===== config.mk =====
export PLATFORM = asap7
export DESIGN_NAME = multicycle_controller
export DESIGN_NICKNAME = d
export VERILOG_FILES = /design/src/rtl/mc_pkg.sv /design/src/rtl/mc_alu_op_decode.sv /design/src/rtl/multicycle_controller.sv
export SDC_FILE = /design/constraint.sdc
export NUM_CORES = 1
export LEC_CHECK = 0
export ABC_CLOCK_PERIOD_IN_PS = 240
export BUFFER_PORTS_ARGS = -buffer_cell BUFx2_ASAP7_75t_R
export CAP_MARGIN = 5
export CORE_UTILIZATION = 52
export CORNER = BC
export DETAILED_ROUTE_END_ITERATION = 16
export GPL_TIMING_DRIVEN = 0
export PLACE_DENSITY_LB_ADDON = 0.05
export SLEW_MARGIN = 20
export SYNTH_ARGS = -nofsm -noshare
export SYNTH_HDL_FRONTEND = slang
export SYNTH_SLANG_ARGS = --single-unit

===== constraint.sdc =====
# times in ps, capacitances in fF
create_clock -name clk -period 240 [get_ports clk]
set_clock_uncertainty 20 [all_clocks]
set_input_delay 48 -clock clk [delete_from_list [all_inputs] [get_ports clk]]
set_output_delay 48 -clock clk [all_outputs]
set_load 0.5 [all_outputs]

===== src/rtl/mc_pkg.sv =====
// Shared definitions for the multi-cycle MIPS controller: instruction field
// encodings, ALU operation codes, mux select encodings and the FSM state type.
package mc_pkg;

    localparam int unsigned OP_W    = 6;
    localparam int unsigned ALUOP_W = 4;

    // OpCode field values
    localparam logic [OP_W-1:0] OP_RTYPE = 6'b000000;
    localparam logic [OP_W-1:0] OP_J     = 6'b000010;
    localparam logic [OP_W-1:0] OP_JAL   = 6'b000011;
    localparam logic [OP_W-1:0] OP_BEQ   = 6'b000100;
    localparam logic [OP_W-1:0] OP_BNE   = 6'b000101;
    localparam logic [OP_W-1:0] OP_ADDI  = 6'b001000;
    localparam logic [OP_W-1:0] OP_SLTI  = 6'b001010;
    localparam logic [OP_W-1:0] OP_ANDI  = 6'b001100;
    localparam logic [OP_W-1:0] OP_ORI   = 6'b001101;
    localparam logic [OP_W-1:0] OP_XORI  = 6'b001110;
    localparam logic [OP_W-1:0] OP_LW    = 6'b100011;
    localparam logic [OP_W-1:0] OP_SW    = 6'b101011;

    // Func field values for R-type
    localparam logic [OP_W-1:0] FN_SLL = 6'b000000;
    localparam logic [OP_W-1:0] FN_SRL = 6'b000010;
    localparam logic [OP_W-1:0] FN_JR  = 6'b001000;
    localparam logic [OP_W-1:0] FN_ADD = 6'b100000;
    localparam logic [OP_W-1:0] FN_SUB = 6'b100010;
    localparam logic [OP_W-1:0] FN_AND = 6'b100100;
    localparam logic [OP_W-1:0] FN_OR  = 6'b100101;
    localparam logic [OP_W-1:0] FN_XOR = 6'b100110;
    localparam logic [OP_W-1:0] FN_NOR = 6'b100111;
    localparam logic [OP_W-1:0] FN_SLT = 6'b101010;
    localparam logic [OP_W-1:0] FN_SGT = 6'b101011;

    typedef enum logic [ALUOP_W-1:0] {
        ALU_ADD = 4'b0000, ALU_SUB = 4'b0001, ALU_AND = 4'b0010, ALU_OR  = 4'b0011,
        ALU_NOR = 4'b0100, ALU_XOR = 4'b0101, ALU_SLT = 4'b0110, ALU_SGT = 4'b0111,
        ALU_SLL = 4'b1000, ALU_SRL = 4'b1001, ALU_BEQ = 4'b1010, ALU_BNE = 4'b1011,
        ALU_NOP = 4'b1111
    } alu_op_e;

    typedef enum logic [1:0] {
        SRCB_RT = 2'b00, SRCB_FOUR = 2'b01, SRCB_IMM = 2'b10, SRCB_IMM_SH2 = 2'b11
    } alu_src_b_e;

    typedef enum logic [1:0] {
        PCSRC_ALU = 2'b00, PCSRC_ALUOUT = 2'b01, PCSRC_JUMP = 2'b10, PCSRC_RS = 2'b11
    } pc_src_e;

    typedef enum logic [3:0] {
        S_FETCH, S_DECODE, S_EXEC_R, S_EXEC_I, S_ALU_WB, S_MEMADR, S_MEMRD,
        S_MEMWR, S_MEM_WB, S_BRANCH, S_JUMP, S_JR, S_JAL, S_ILLEGAL
    } state_e;

    // States that issue a memory request and may stall on mem_ready
    function automatic logic is_mem_state(input state_e s);
        return (s == S_FETCH) || (s == S_MEMRD) || (s == S_MEMWR);
    endfunction

endpackage


===== src/rtl/mc_alu_op_decode.sv =====
// ALU operation decode for arithmetic/logic/shift instructions.
// Ports:
//   opcode_i  IR[31:26]
//   func_i    IR[5:0]
//   alu_op_o  ALU operation code (NOP when not an ALU instruction)
//   legal_o   1 when opcode/func is a supported R-type or I-type ALU instruction
module mc_alu_op_decode
    import mc_pkg::*;
(
    input  logic [OP_W-1:0]    opcode_i,
    input  logic [OP_W-1:0]    func_i,
    output logic [ALUOP_W-1:0] alu_op_o,
    output logic               legal_o
);

    always_comb begin
        alu_op_o = ALU_NOP;
        legal_o  = 1'b1;
        if (opcode_i == OP_RTYPE) begin
            case (func_i)
                FN_ADD:  alu_op_o = ALU_ADD;
                FN_SUB:  alu_op_o = ALU_SUB;
                FN_AND:  alu_op_o = ALU_AND;
                FN_OR:   alu_op_o = ALU_OR;
                FN_NOR:  alu_op_o = ALU_NOR;
                FN_XOR:  alu_op_o = ALU_XOR;
                FN_SLT:  alu_op_o = ALU_SLT;
                FN_SGT:  alu_op_o = ALU_SGT;
                FN_SLL:  alu_op_o = ALU_SLL;
                FN_SRL:  alu_op_o = ALU_SRL;
                default: legal_o  = 1'b0;
            endcase
        end else begin
            case (opcode_i)
                OP_ADDI: alu_op_o = ALU_ADD;
                OP_ANDI: alu_op_o = ALU_AND;
                OP_ORI:  alu_op_o = ALU_OR;
                OP_XORI: alu_op_o = ALU_XOR;
                OP_SLTI: alu_op_o = ALU_SLT;
                default: legal_o  = 1'b0;
            endcase
        end
    end

endmodule


===== src/rtl/multicycle_controller.sv =====
// Multi-cycle MIPS sequencer: steps each instruction through FETCH/DECODE/
// EXEC/MEM/WB and drives the datapath strobes for the shared ALU, register
// file and unified memory, stalling memory states on mem_ready.
// Ports:
//   clk, rst            clock, synchronous active-high reset
//   OpCode, Func, Zero  instruction fields and ALU equality flag
//   mem_ready           memory completes the current request this cycle
//   PCEn..PCSource      datapath strobes and mux selects
//   instr_done          pulse in the final cycle of each instruction
//   illegal_instr       pulse on an unknown OpCode/Func
//   mem_timeout         pulse when a memory wait exceeds MEM_TIMEOUT
//   cycle_cnt/instr_cnt performance counters, present only with MC_PERF_CNT_EN
// Configuration macro: MC_PERF_CNT_EN adds the performance counters.
module multicycle_controller
    import mc_pkg::*;
#(
    parameter int unsigned MEM_TIMEOUT = 0
`ifdef MC_PERF_CNT_EN
    ,
    parameter int unsigned CNT_W = 32
`endif
) (
    input  logic               clk,
    input  logic               rst,
    input  logic [OP_W-1:0]    OpCode,
    input  logic [OP_W-1:0]    Func,
    input  logic               Zero,
    input  logic               mem_ready,
    output logic               PCEn,
    output logic               IorD,
    output logic               IRWrite,
    output logic               MemRead,
    output logic               MemWrite,
    output logic               MemtoReg,
    output logic               RegDst,
    output logic               RegWrite,
    output logic               JAL,
    output logic               AluSrcA,
    output logic [1:0]         AluSrcB,
    output logic [ALUOP_W-1:0] AluOp,
    output logic [1:0]         PCSource,
    output logic               instr_done,
    output logic               illegal_instr,
    output logic               mem_timeout
`ifdef MC_PERF_CNT_EN
    ,
    output logic [CNT_W-1:0]   cycle_cnt,
    output logic [CNT_W-1:0]   instr_cnt
`endif
);

    localparam int unsigned WAIT_W = (MEM_TIMEOUT > 0) ? $clog2(MEM_TIMEOUT + 1) : 1;

    state_e              state_q, state_d;
    logic [WAIT_W-1:0]   wait_q, wait_d;
    logic [ALUOP_W-1:0]  dec_alu_op;
    logic                dec_legal;
    logic                timeout_hit;

    mc_alu_op_decode u_alu_op_decode (
        .opcode_i (OpCode),
        .func_i   (Func),
        .alu_op_o (dec_alu_op),
        .legal_o  (dec_legal)
    );

    // Wait limit reached in a memory state; only possible when a limit is set
    assign timeout_hit = (MEM_TIMEOUT != 0) && (wait_q == WAIT_W'(MEM_TIMEOUT));

    // Next state and output decode; everything is held idle while rst is high
    always_comb begin
        state_d       = state_q;
        PCEn          = 1'b0;
        IorD          = 1'b0;
        IRWrite       = 1'b0;
        MemRead       = 1'b0;
        MemWrite      = 1'b0;
        MemtoReg      = 1'b0;
        RegDst        = 1'b0;
        RegWrite      = 1'b0;
        JAL           = 1'b0;
        AluSrcA       = 1'b0;
        AluSrcB       = SRCB_RT;
        AluOp         = ALU_NOP;
        PCSource      = PCSRC_ALU;
        instr_done    = 1'b0;
        illegal_instr = 1'b0;
        mem_timeout   = 1'b0;

        if (!rst) begin
            case (state_q)
                S_FETCH: begin
                    MemRead = 1'b1;
                    AluSrcB = SRCB_FOUR;
                    AluOp   = ALU_ADD;
                    // Timeout drops the request; staying in FETCH re-reads the same PC
                    if (timeout_hit) begin
                        MemRead     = 1'b0;
                        mem_timeout = 1'b1;
                    end else if (mem_ready) begin
                        IRWrite = 1'b1;
                        PCEn    = 1'b1;
                        state_d = S_DECODE;
                    end
                end
                S_DECODE: begin
                    AluSrcB = SRCB_IMM_SH2;
                    AluOp   = ALU_ADD;
                    if ((OpCode == OP_RTYPE) && (Func == FN_JR)) begin
                        state_d = S_JR;
                    end else if (dec_legal) begin
                        state_d = (OpCode == OP_RTYPE) ? S_EXEC_R : S_EXEC_I;
                    end else begin
                        case (OpCode)
                            OP_LW, OP_SW:   state_d = S_MEMADR;
                            OP_BEQ, OP_BNE: state_d = S_BRANCH;
                            OP_J:           state_d = S_JUMP;
                            OP_JAL:         state_d = S_JAL;
                            default:        state_d = S_ILLEGAL;
                        endcase
                    end
                end
                S_EXEC_R, S_EXEC_I: begin
                    AluSrcA = 1'b1;
                    AluSrcB = (state_q == S_EXEC_R) ? SRCB_RT : SRCB_IMM;
                    AluOp   = dec_alu_op;
                    state_d = S_ALU_WB;
                end
                S_ALU_WB: begin
                    RegDst     = (OpCode == OP_RTYPE);
                    RegWrite   = 1'b1;
                    instr_done = 1'b1;
                    state_d    = S_FETCH;
                end
                S_MEMADR: begin
                    AluSrcA = 1'b1;
                    AluSrcB = SRCB_IMM;
                    AluOp   = ALU_ADD;
                    state_d = (OpCode == OP_SW) ? S_MEMWR : S_MEMRD;
                end
                S_MEMRD: begin
                    IorD    = 1'b1;
                    MemRead = 1'b1;
                    if (timeout_hit) begin
                        MemRead     = 1'b0;
                        mem_timeout = 1'b1;
                        state_d     = S_FETCH;
                    end else if (mem_ready) begin
                        state_d = S_MEM_WB;
                    end
                end
                S_MEMWR: begin
                    IorD     = 1'b1;
                    MemWrite = 1'b1;
                    if (timeout_hit) begin
                        MemWrite    = 1'b0;
                        mem_timeout = 1'b1;
                        state_d     = S_FETCH;
                    end else if (mem_ready) begin
                        instr_done = 1'b1;
                        state_d    = S_FETCH;
                    end
                end
                S_MEM_WB: begin
                    MemtoReg   = 1'b1;
                    RegWrite   = 1'b1;
                    instr_done = 1'b1;
                    state_d    = S_FETCH;
                end
                S_BRANCH: begin
                    AluSrcA    = 1'b1;
                    AluSrcB    = SRCB_RT;
                    AluOp      = (OpCode == OP_BNE) ? ALU_BNE : ALU_BEQ;
                    PCSource   = PCSRC_ALUOUT;
                    PCEn       = Zero ^ (OpCode == OP_BNE);
                    instr_done = 1'b1;
                    state_d    = S_FETCH;
                end
                S_JUMP, S_JR: begin
                    PCSource   = (state_q == S_JR) ? PCSRC_RS : PCSRC_JUMP;
                    PCEn       = 1'b1;
                    instr_done = 1'b1;
                    state_d    = S_FETCH;
                end
                S_JAL: begin
                    PCSource   = PCSRC_JUMP;
                    PCEn       = 1'b1;
                    RegWrite   = 1'b1;
                    JAL        = 1'b1;
                    instr_done = 1'b1;
                    state_d    = S_FETCH;
                end
                S_ILLEGAL: begin
                    illegal_instr = 1'b1;
                    instr_done    = 1'b1;
                    state_d       = S_FETCH;
                end
                default: state_d = S_FETCH;
            endcase
        end

        // Wait counter: clears on any state change or timeout, saturates at the limit
        wait_d = wait_q;
        if ((state_d != state_q) || timeout_hit) begin
            wait_d = '0;
        end else if (is_mem_state(state_q) && !mem_ready && (wait_q != WAIT_W'(MEM_TIMEOUT))) begin
            wait_d = wait_q + WAIT_W'(1);
        end
    end

    // State register
    always_ff @(posedge clk) begin
        if (rst) begin
            state_q <= S_FETCH;
            wait_q  <= '0;
        end else begin
            state_q <= state_d;
            wait_q  <= wait_d;
        end
    end

`ifdef MC_PERF_CNT_EN
    // Free-running cycle and retired-instruction counters, wrapping
    always_ff @(posedge clk) begin
        if (rst) begin
            cycle_cnt <= '0;
            instr_cnt <= '0;
        end else begin
            cycle_cnt <= cycle_cnt + CNT_W'(1);
            instr_cnt <= instr_cnt + CNT_W'(instr_done);
        end
    end
`endif

endmodule


==> flow_metrics.tcl, run 1 <==
set metrics [dict create \
    status "complete, but fails checks" \
    violations "negative setup slack" \
    largestRegisters "state_q x4" \
    viasPerCell 6.709 \
    worstPathRequired_ps 172 \
    ys_top_cells_by_area "DFFHQNx1 (8.2%), AO21x1 (8.0%), NOR2x1 (7.4%)" \
    synthesis.area_sq_um 14.17 \
    cts_made_buffers 3 \
    ir_worst_vdd_uv 10060 \
    fin_area_sq_um 20.65 \
    fin_crit_ps 265.7 \
    clk_path_buf_depth 2 \
    cp-start-kind "primary input" \
    yosys.area.top_type "DFFHQNx1" \
    die_x_microns 7.220 \
    synthCells 148 \
    max_slew_margin_pct 87.68 \
    row_count 19 \
    place.gp.congestion 0.4792 \
    busiest_layer "M3" \
    timing.fmax_mhz 3764 \
    path_class "primary input to output port" \
    area_growth_pct 45.68 \
    h-tree-depth 1 \
    grt_util_m4_pct 2.541 \
    p_int_uw 259.1 \
    core_sq_um 26.59 \
    rr_worst_depth 7 \
    power_frac_seq_pct 11.2 \
    grt_start_max_net_pins 11 \
    cts-root-buf "BUFx2" \
    dp_slack_ps -38.06 \
    finalSetupViolations 6 \
    grt_usage_pct 9.139 \
    drive_gt1_share_pct 51.26 \
    final_cell_mix "BUFx2 (32), BUFx3 (19), INVx1 (16), AO21x1 (13), NOR2x1 (11)" \
    final_common_cell "BUFx2" \
    drc 0 \
    start_util_pct 53.29 \
    ios 37 \
    syn_nets 164 \
    dieHeight_microns 7.220 \
    cp-end-kind "output port" \
    synth_seq_cells 4 \
    drv_slew 0 \
    first_pass_iters 2 \
    tightest_slew_ps 39.44 \
    wl_per_cell_microns 1.654 \
    largest-register "state_q" \
    synth_cell_types 29 \
    clock_latency_ps 26 \
    yosysWarnings 1 \
    via_count 1590 \
    clk_pin_slew_ps 7 \
    post-dp-hpwl_microns 281.2 \
    swShare_pct 43.05 \
    setup_tns_ps -99.67 \
    cts_tree "done" \
    grt_pass1_wl_microns 629 \
    power_density_mw_per_mm2 22040 \
    path_max_fanout 4 \
    worstHoldPathType "primary input to register" \
    cp_data_arrival_time_ps 198 \
    clkSinkCount 4 \
    ys_seq_area_share_pct 8.230 \
    combPwrFrac_pct 82.8 \
    portBuffers 33 \
    hold_violations 0 \
    timing.final.crit_share_pct 110.7 \
    gr-total-overflow 0 \
    p_leak_uw 0.01534 \
    clkPwrFrac_pct 6.0 \
    p_total_uw 455.0 \
    detail-route-antenna-nets 0 \
    drv_cap 0 \
    routed_wl_microns 392 \
    grt_util_m2_pct 17.06 \
    fillers 146 \
    dpl_cell_area_sq_um 17.69 \
    rsz0062_at_grt "true" \
    hold_depth 3 \
    avgSynthCellArea_sq_um 0.09576 \
    dieArea_sq_um 52.13 \
    largest_reg_flops 4 \
    antennaDiodeCount 0 \
    nets 217 \
    grt.m3_usage_pct 21.54 \
    synth_top_area_share_pct 8.230 \
    power.switching_uw 195.9 \
    first_iter_violations 38 \
    grt_pass1_vias 1536 \
    fin_ws_ps -25.67 \
]
-- cell usage after synthesis --
master / instances
AND3x1: 9
NAND2x1: 11
NOR2x1: 12
AOI21x1: 3
AO22x1: 2
OR2x4: 1
OA211x2: 7
OR5x1: 1
OR3x4: 2
AO21x1: 13
TIELOx1: 1
AO221x1: 2
OR4x1: 5
DFFHQNx1: 4
AND5x1: 1
OA21x2: 7
AND4x2: 2
OR2x2: 3
XOR2x2: 2
AND4x1: 8
INVx1: 21
AOI211x1: 2
AO21x2: 1
OR3x1: 8
OAI21x1: 1
AOI22x1: 1
BUFx2: 9
AND2x2: 7
AO32x1: 2
-- worst max-delay path: stages --
cell and delay [ps]:
BUFx12f 10, OR4x1 34, OR3x4 36, AO21x1 16, OR3x1 19, AO221x1 21
BUFx3 13
-- worst paths after layout --
| check | startpoint | to | slack [ps] |
|---|---|---|---|
| worst max-delay path | OpCode[4] | AluOp[2] | -26 |
| worst min-delay path | rst | state_q[3] | 36 |
| worst max register to register | state_q[1] | state_q[1] | 53 |
| worst min register to register | state_q[1] | state_q[3] | 62 |
-- cell families after synthesis --
| group | synth area share, % |
|---|---|
| and+or+nand+nor | 46.19 |
| xor gates and xnor gates | 2.263 |
| buffers and inverters | 11.11 |
| DFF | 8.230 |
| AOI/OAI and AO/OA | 31.89 |
| other | 0.3086 |
-- stage by stage --
| step | cells | hold WS [ps] | util [%] |
|---|---|---|---|
| 2_1_floorplan | 148 | 52.94 | - |
| 4_1_cts | 230 | 35.71 | 73.30 |
| 6_report | 237 | 36.22 | 77.63 |
| 3_3_place_gp | 219 | 60.53 | 66.50 |
| 5_1_grt | 237 | 35.55 | 77.63 |
| 3_5_place_dp | 219 | 61.27 | 66.50 |
-- routing by layer --
layer	wire length [microns]	part of all wire [%]
M2	116	30
M3	213	54
M4	44	11
M5	17	4.3
M6	0	0
M7	0	0
-- power groups by stage --
| stage | sequential (uW) | clock (uW) | combinational, uW |
|---|---|---|---|
| after floorplan | 48.7 | 0 | 249 |
| after global placement | 49.4 | 0 | 309 |
| after detailed placement | 49.4 | 0 | 312 |
| after CTS | 52.2 | 26.7 | 345 |
| after global routing | 51.8 | 28.4 | 389 |
| final | 51.1 | 27.2 | 377 |
-- repair_timing --
item,4_1_cts,5_1_grt
setup buffers,8,6
pin swaps,11,7
setup endpoints to repair,10,11
gates resized for setup,31,12
hold buffers,0,0
gates cloned,0,1
-- cell type report --
class	instances	area (sq um)	share of cell area, %
Multi-Input combinational cell	113	11.68	56.57
Inverter	21	0.9914	4.802
Clock buffer	3	0.2187	1.059
Sequential cell	4	1.196	5.791
Timing Repair Buffer	48	4.549	22.03
Tie cell	1	0.04374	0.2119
Buffer	9	0.8602	4.167
Tap cell	38	1.108	5.367
Note: power is estimated with default switching activity, not from simulation.
==> run 2, diff against run 1 <==
--- a/config.mk
+++ b/config.mk
@@ -13,6 +13,7 @@
 export DETAILED_ROUTE_END_ITERATION = 16
 export GPL_TIMING_DRIVEN = 0
 export PLACE_DENSITY_LB_ADDON = 0.05
+export RECOVER_POWER = 100
 export SLEW_MARGIN = 20
 export SYNTH_ARGS = -nofsm -noshare
 export SYNTH_HDL_FRONTEND = slang
==> flow_metrics.tcl, run 2 (synthesis gave the netlist of run 1 again) <==
set metrics [dict create \
    rrSetupSlack_ps 53 \
    antennaDiodeCount 0 \
    post-dp-hpwl_microns 281.2 \
    largest_reg_flops 4 \
    final_common_cell "BUFx2" \
    p_leak_uw 0.01529 \
    drv_cap 0 \
    fin_ws_ps -25.72 \
    dieHeight_microns 7.220 \
    h-tree-depth 1 \
    first_iter_violations 38 \
    clk_path_buf_depth 2 \
    final_cell_mix "BUFx2 (33), BUFx3 (18), INVx1 (16), AO21x1 (13), NOR2x1 (11)" \
    cp_num_buf_inv 2 \
    hold_violations 0 \
    viasPerCell 6.722 \
    clkSinkCount 4 \
    crit_family "simple AND/OR/NAND/NOR gates" \
    rr_worst_depth 7 \
    fillers 147 \
    fin_crit_ps 265.7 \
    drive_gt1_share_pct 51.26 \
    die_x_microns 7.220 \
    ios 37 \
    largest-register "state_q" \
    rsz0062_at_grt "true" \
    core_sq_um 26.59 \
    routed_wl_microns 392 \
    grt_pass1_wl_microns 629 \
    min_from "rst" \
    clk_pin_slew_ps 7 \
    row_count 19 \
    cp_num_cells 7 \
    first_pass_iters 2 \
    cp-start-kind "primary input" \
    drv_slew 0 \
    cts_made_buffers 3 \
    portBuffers 33 \
    timing.final.crit_share_pct 110.7 \
    nets 217 \
    grt_pass1_vias 1536 \
    path_class "primary input to output port" \
    place_inst 219 \
    cp-end-kind "output port" \
    cpPeakStageDelay_ps 36 \
    status "complete, but fails checks" \
    cts-root-buf "BUFx2" \
    violations "negative setup slack" \
    worstPathRequired_ps 172 \
    max_slew_margin_pct 87.68 \
    cts_tree "done" \
    via_count 1593 \
    area_growth_pct 45.57 \
    detail-route-antenna-nets 0 \
    setup_tns_ps -99.04 \
    hold_end "state_q[3]" \
    gr-total-overflow 0 \
    ir_worst_vdd_uv 10060 \
    start_util_pct 53.29 \
    place.gp.congestion 0.4792 \
    dpl_cell_area_sq_um 17.69 \
    worstPathCellList "BUFx12f > OR4x1 > OR3x4 > AO21x1 > OR3x1 > AO221x1 > BUFx3" \
    tightest_slew_ps 39.44 \
    largestRegisters "state_q x4" \
    hold_depth 3 \
    clock_latency_ps 26 \
    wl_per_cell_microns 1.654 \
    worst_path_max_delay_cell "OR3x4" \
    finalSetupViolations 6 \
    grt_start_max_net_pins 11 \
    dieArea_sq_um 52.13 \
    fin_area_sq_um 20.63 \
    timing.rr.end "state_q[1]" \
    timing.fmax_mhz 3763 \
    drc 0 \
    worstHoldPathType "primary input to register" \
    cts_hold_buf 0 \
    grt_usage_pct 9.139 \
    power_density_mw_per_mm2 22050 \
    cp_data_arrival_time_ps 198 \
    path_max_fanout 4 \
    p_total_uw 455.0 \
    worstReg2RegStart "state_q[1]" \
    instances_no_fill 237 \
]
run 2: cell types whose count changed in the layout (fill, tap and decap cells not counted):
cell / before / now
BUFx3: 19 / 18
BUFx2: 32 / 33
run 2: power breakdown:
part | internal [uW] | switching [uW]
Sequential | 43.2 | 7.93
Clock | 16.4 | 10.7
Combinational | 199 | 177
run 2: layout make-up:
type | count | area, sq um | share of cell area, %
multi-input combinational | 113 | 11.68 | 56.61
timing repair buffer | 48 | 4.534 | 21.98
sequential | 4 | 1.196 | 5.795
tap | 38 | 1.108 | 5.371
inverter | 21 | 0.9914 | 4.806
buffer | 9 | 0.8602 | 4.170
clock buffer | 3 | 0.2187 | 1.060
tie | 1 | 0.04374 | 0.2120
run 2: worst max path at each step:
stage                   start  endpoint  slack [ps]
CTS                 OpCode[4]  AluOp[2]         -28
detailed placement  OpCode[2]  AluOp[2]         -38
floorplan           OpCode[2]  AluOp[2]        0.03
global placement    OpCode[2]  AluOp[2]         -39
finish              OpCode[4]  AluOp[2]         -26
global route        OpCode[4]  AluOp[2]         -29
run 2: through the flow:
| step | hold WS, ps | utilization [%] | setup slack (ps) |
|---|---|---|---|
| floorplan | 52.94 | - | 0.03363 |
| global placement | 60.53 | 66.50 | -38.64 |
| detailed placement | 61.27 | 66.50 | -38.06 |
| CTS | 35.71 | 73.30 | -27.72 |
| global route | 35.55 | 77.58 | -28.87 |
| finish | 36.22 | 77.58 | -25.72 |
run 2: per-layer routing:
| layer | track usage, % | up-vias | wire length (microns) |
|---|---|---|---|
| M7 | 0 | - | 0 |
| M6 | 0 | 0 | 0 |
| M5 | 2.598 | 0 | 17 |
| M4 | 2.541 | 23 | 44 |
| M3 | 21.54 | 125 | 213 |
| M2 | 17.06 | 815 | 117 |
| M1 | - | 630 | - |
run 2: worst reg2reg max path, stage by stage (launching register included):
cell and delay, ps:
DFFHQNx2 48, BUFx3 17, BUFx3 12, NOR2x1 9, OA211x2 29, AOI21x1 15
AND2x2 18, AOI211x1 12
run 2: repair_timing:
| action | CTS | global route |
|---|---|---|
| gates resized for setup | 31 | 12 |
| hold endpoints to repair | 0 | 0 |
| setup endpoints to repair | 10 | 11 |
| pin swaps | 11 | 7 |
| setup buffers | 8 | 6 |
| cloned | 0 | 1 |
==> run 3, diff against run 2 <==
--- a/config.mk
+++ b/config.mk
@@ -7,7 +7,8 @@
 export LEC_CHECK = 0
 export ABC_CLOCK_PERIOD_IN_PS = 240
 export BUFFER_PORTS_ARGS = -buffer_cell BUFx2_ASAP7_75t_R
-export CAP_MARGIN = 5
+export CAP_MARGIN = 10
+export CORE_ASPECT_RATIO = 1.5
 export CORE_UTILIZATION = 52
 export CORNER = BC
 export DETAILED_ROUTE_END_ITERATION = 16
==> flow_metrics.tcl, run 3 (synthesis gave the netlist of run 1 again) <==
set metrics [dict create \
    post-dp-hpwl_microns 304.7 \
    fin_crit_ps 263.1 \
    largest_reg_flops 4 \
    dpl_cell_area_sq_um 17.92 \
    instances_no_fill 242 \
    die_x_microns 6.262 \
    core_sq_um 26.16 \
    power_density_mw_per_mm2 21200 \
    tightest_slew_ps 36.91 \
    detail-route-antenna-nets 0 \
    grt_util_m2_pct 15.03 \
    violations "negative setup slack" \
    grt.m3_usage_pct 23.43 \
    max_slew_margin_pct 88.47 \
    place.gp.congestion 0.5472 \
    area_growth_pct 41.77 \
    routed_wl_microns 387 \
    rsz0062_at_grt "true" \
    final_common_cell "BUFx2" \
    cts_made_buffers 3 \
    hold_violations 0 \
    fin_area_sq_um 20.09 \
    grt_start_max_net_pins 11 \
    fin_ws_ps -23.12 \
    grt_pass1_wl_microns 627 \
    drive_gt1_share_pct 49.49 \
    clock_latency_ps 25 \
    first_iter_violations 64 \
    h-tree-depth 1 \
    via_count 1569 \
    final_cell_mix "BUFx2 (37), INVx1 (16), BUFx3 (15), AO21x1 (13), NOR2x1 (11)" \
    first_pass_iters 4 \
    portBuffers 33 \
    clkSinkCount 4 \
    worstPathRequired_ps 172 \
    p_leak_uw 0.01418 \
    final_core_util_pct 76.81 \
    cp-start-kind "primary input" \
    dieHeight_microns 8.393 \
    drc 0 \
    status "complete, but fails checks" \
    nets 214 \
    timing.final.crit_share_pct 109.6 \
    path_max_fanout 3 \
    place_inst 227 \
    timing.fmax_mhz 3801 \
    drv_slew 0 \
    drv_cap 0 \
    gr-total-overflow 0 \
    dieArea_sq_um 52.56 \
    ios 37 \
    antennaDiodeCount 0 \
    cp_data_arrival_time_ps 195 \
    p_total_uw 425.9 \
    largest-register "state_q" \
    cts-root-buf "BUFx2" \
    row_count 23 \
    dp_slack_ps -38.25 \
    cts_tree "done" \
    grt_usage_pct 9.351 \
    path_class "primary input to output port" \
    grt_pass1_vias 1528 \
    wl_per_cell_microns 1.599 \
    grt_util_m4_pct 2.833 \
    cp-end-kind "output port" \
    busiest_layer "M3" \
    finalSetupViolations 10 \
    start_util_pct 54.18 \
    clk_pin_slew_ps 7 \
    worstHoldPathType "primary input to register" \
    fillers 171 \
    viasPerCell 6.483 \
    largestRegisters "state_q x4" \
    clk_path_buf_depth 2 \
    ir_worst_vdd_uv 7449 \
]
-- run 3: changes by cell type in the layout (fill, tap and decap cells not counted) --
cell / change
NAND2x2: -1
AND2x2: +1
NAND2x1: +1
AND2x4: -1
BUFx3: -3
BUFx4f: -1
BUFx2: +4
DFFHQNx2: -1
DFFHQNx1: +1
BUFx12f: -1
BUFx6f: -2
-- run 3: area by class of cell --
cell class | instances | area (sq um) | area share, %
Buffer | 9 | 0.7290 | 3.628
Clock buffer | 3 | 0.2187 | 1.089
Inverter | 21 | 0.9914 | 4.935
Multi-Input combinational cell | 113 | 11.56 | 57.55
Sequential cell | 4 | 1.181 | 5.878
Tap cell | 46 | 1.341 | 6.676
Tie cell | 1 | 0.04374 | 0.2177
Timing Repair Buffer | 45 | 4.024 | 20.03
-- run 3: final timing paths --
path / startpoint / slack [ps] / cells past startpoint / end
setup reg to reg: state_q[1] / 46 / 8 / state_q[1]
setup / recovery: OpCode[3] / -23 / 7 / AluOp[2]
hold reg to reg: state_q[1] / 56 / 3 / state_q[3]
hold / removal: rst / 37 / 3 / state_q[3]
-- run 3: per-stage QoR --
step | setup TNS (ps) | hold WS, ps
floorplan | 0 | 52.94
global placement | -178.8 | 60.55
detailed placement | -179.6 | 61.34
CTS | -94.91 | 36.96
global route | -166.5 | 35.85
finish | -123.1 | 37.39
-- run 3: what timing repair did --
| item | in CTS | in global routing |
|---|---|---|
| hold buffers | 0 | 0 |
| setup endpoints to repair | 10 | 11 |
| endpoints found under the hold margin | 0 | 0 |
| pin swaps | 9 | 5 |
| setup buffers | 9 | 3 |
| gates resized for setup | 32 | 6 |
-- run 3: where the power goes --
group / internal, uW / switching, uW
clock network: 16.4 / 10.2
logic: 179 / 171
registers: 42.7 / 6.68
-- run 3: per-layer routing --
metal / up-vias / part of all wire [%] / wire (microns)
M2: 797 / 27 / 103
M6: 0 / 0 / 0
M4: 25 / 9.8 / 38
M3: 123 / 60 / 232
M1: 624 / - / -
M5: 0 / 3.4 / 13
M7: - / 0 / 0
-- run 3: worst max-delay path, cell delays in order --
cell	delay (ps)
BUFx12f	10
OR4x1	31
OR3x4	35
AO21x1	17
OR3x1	19
AO221x1	22
BUFx3	13
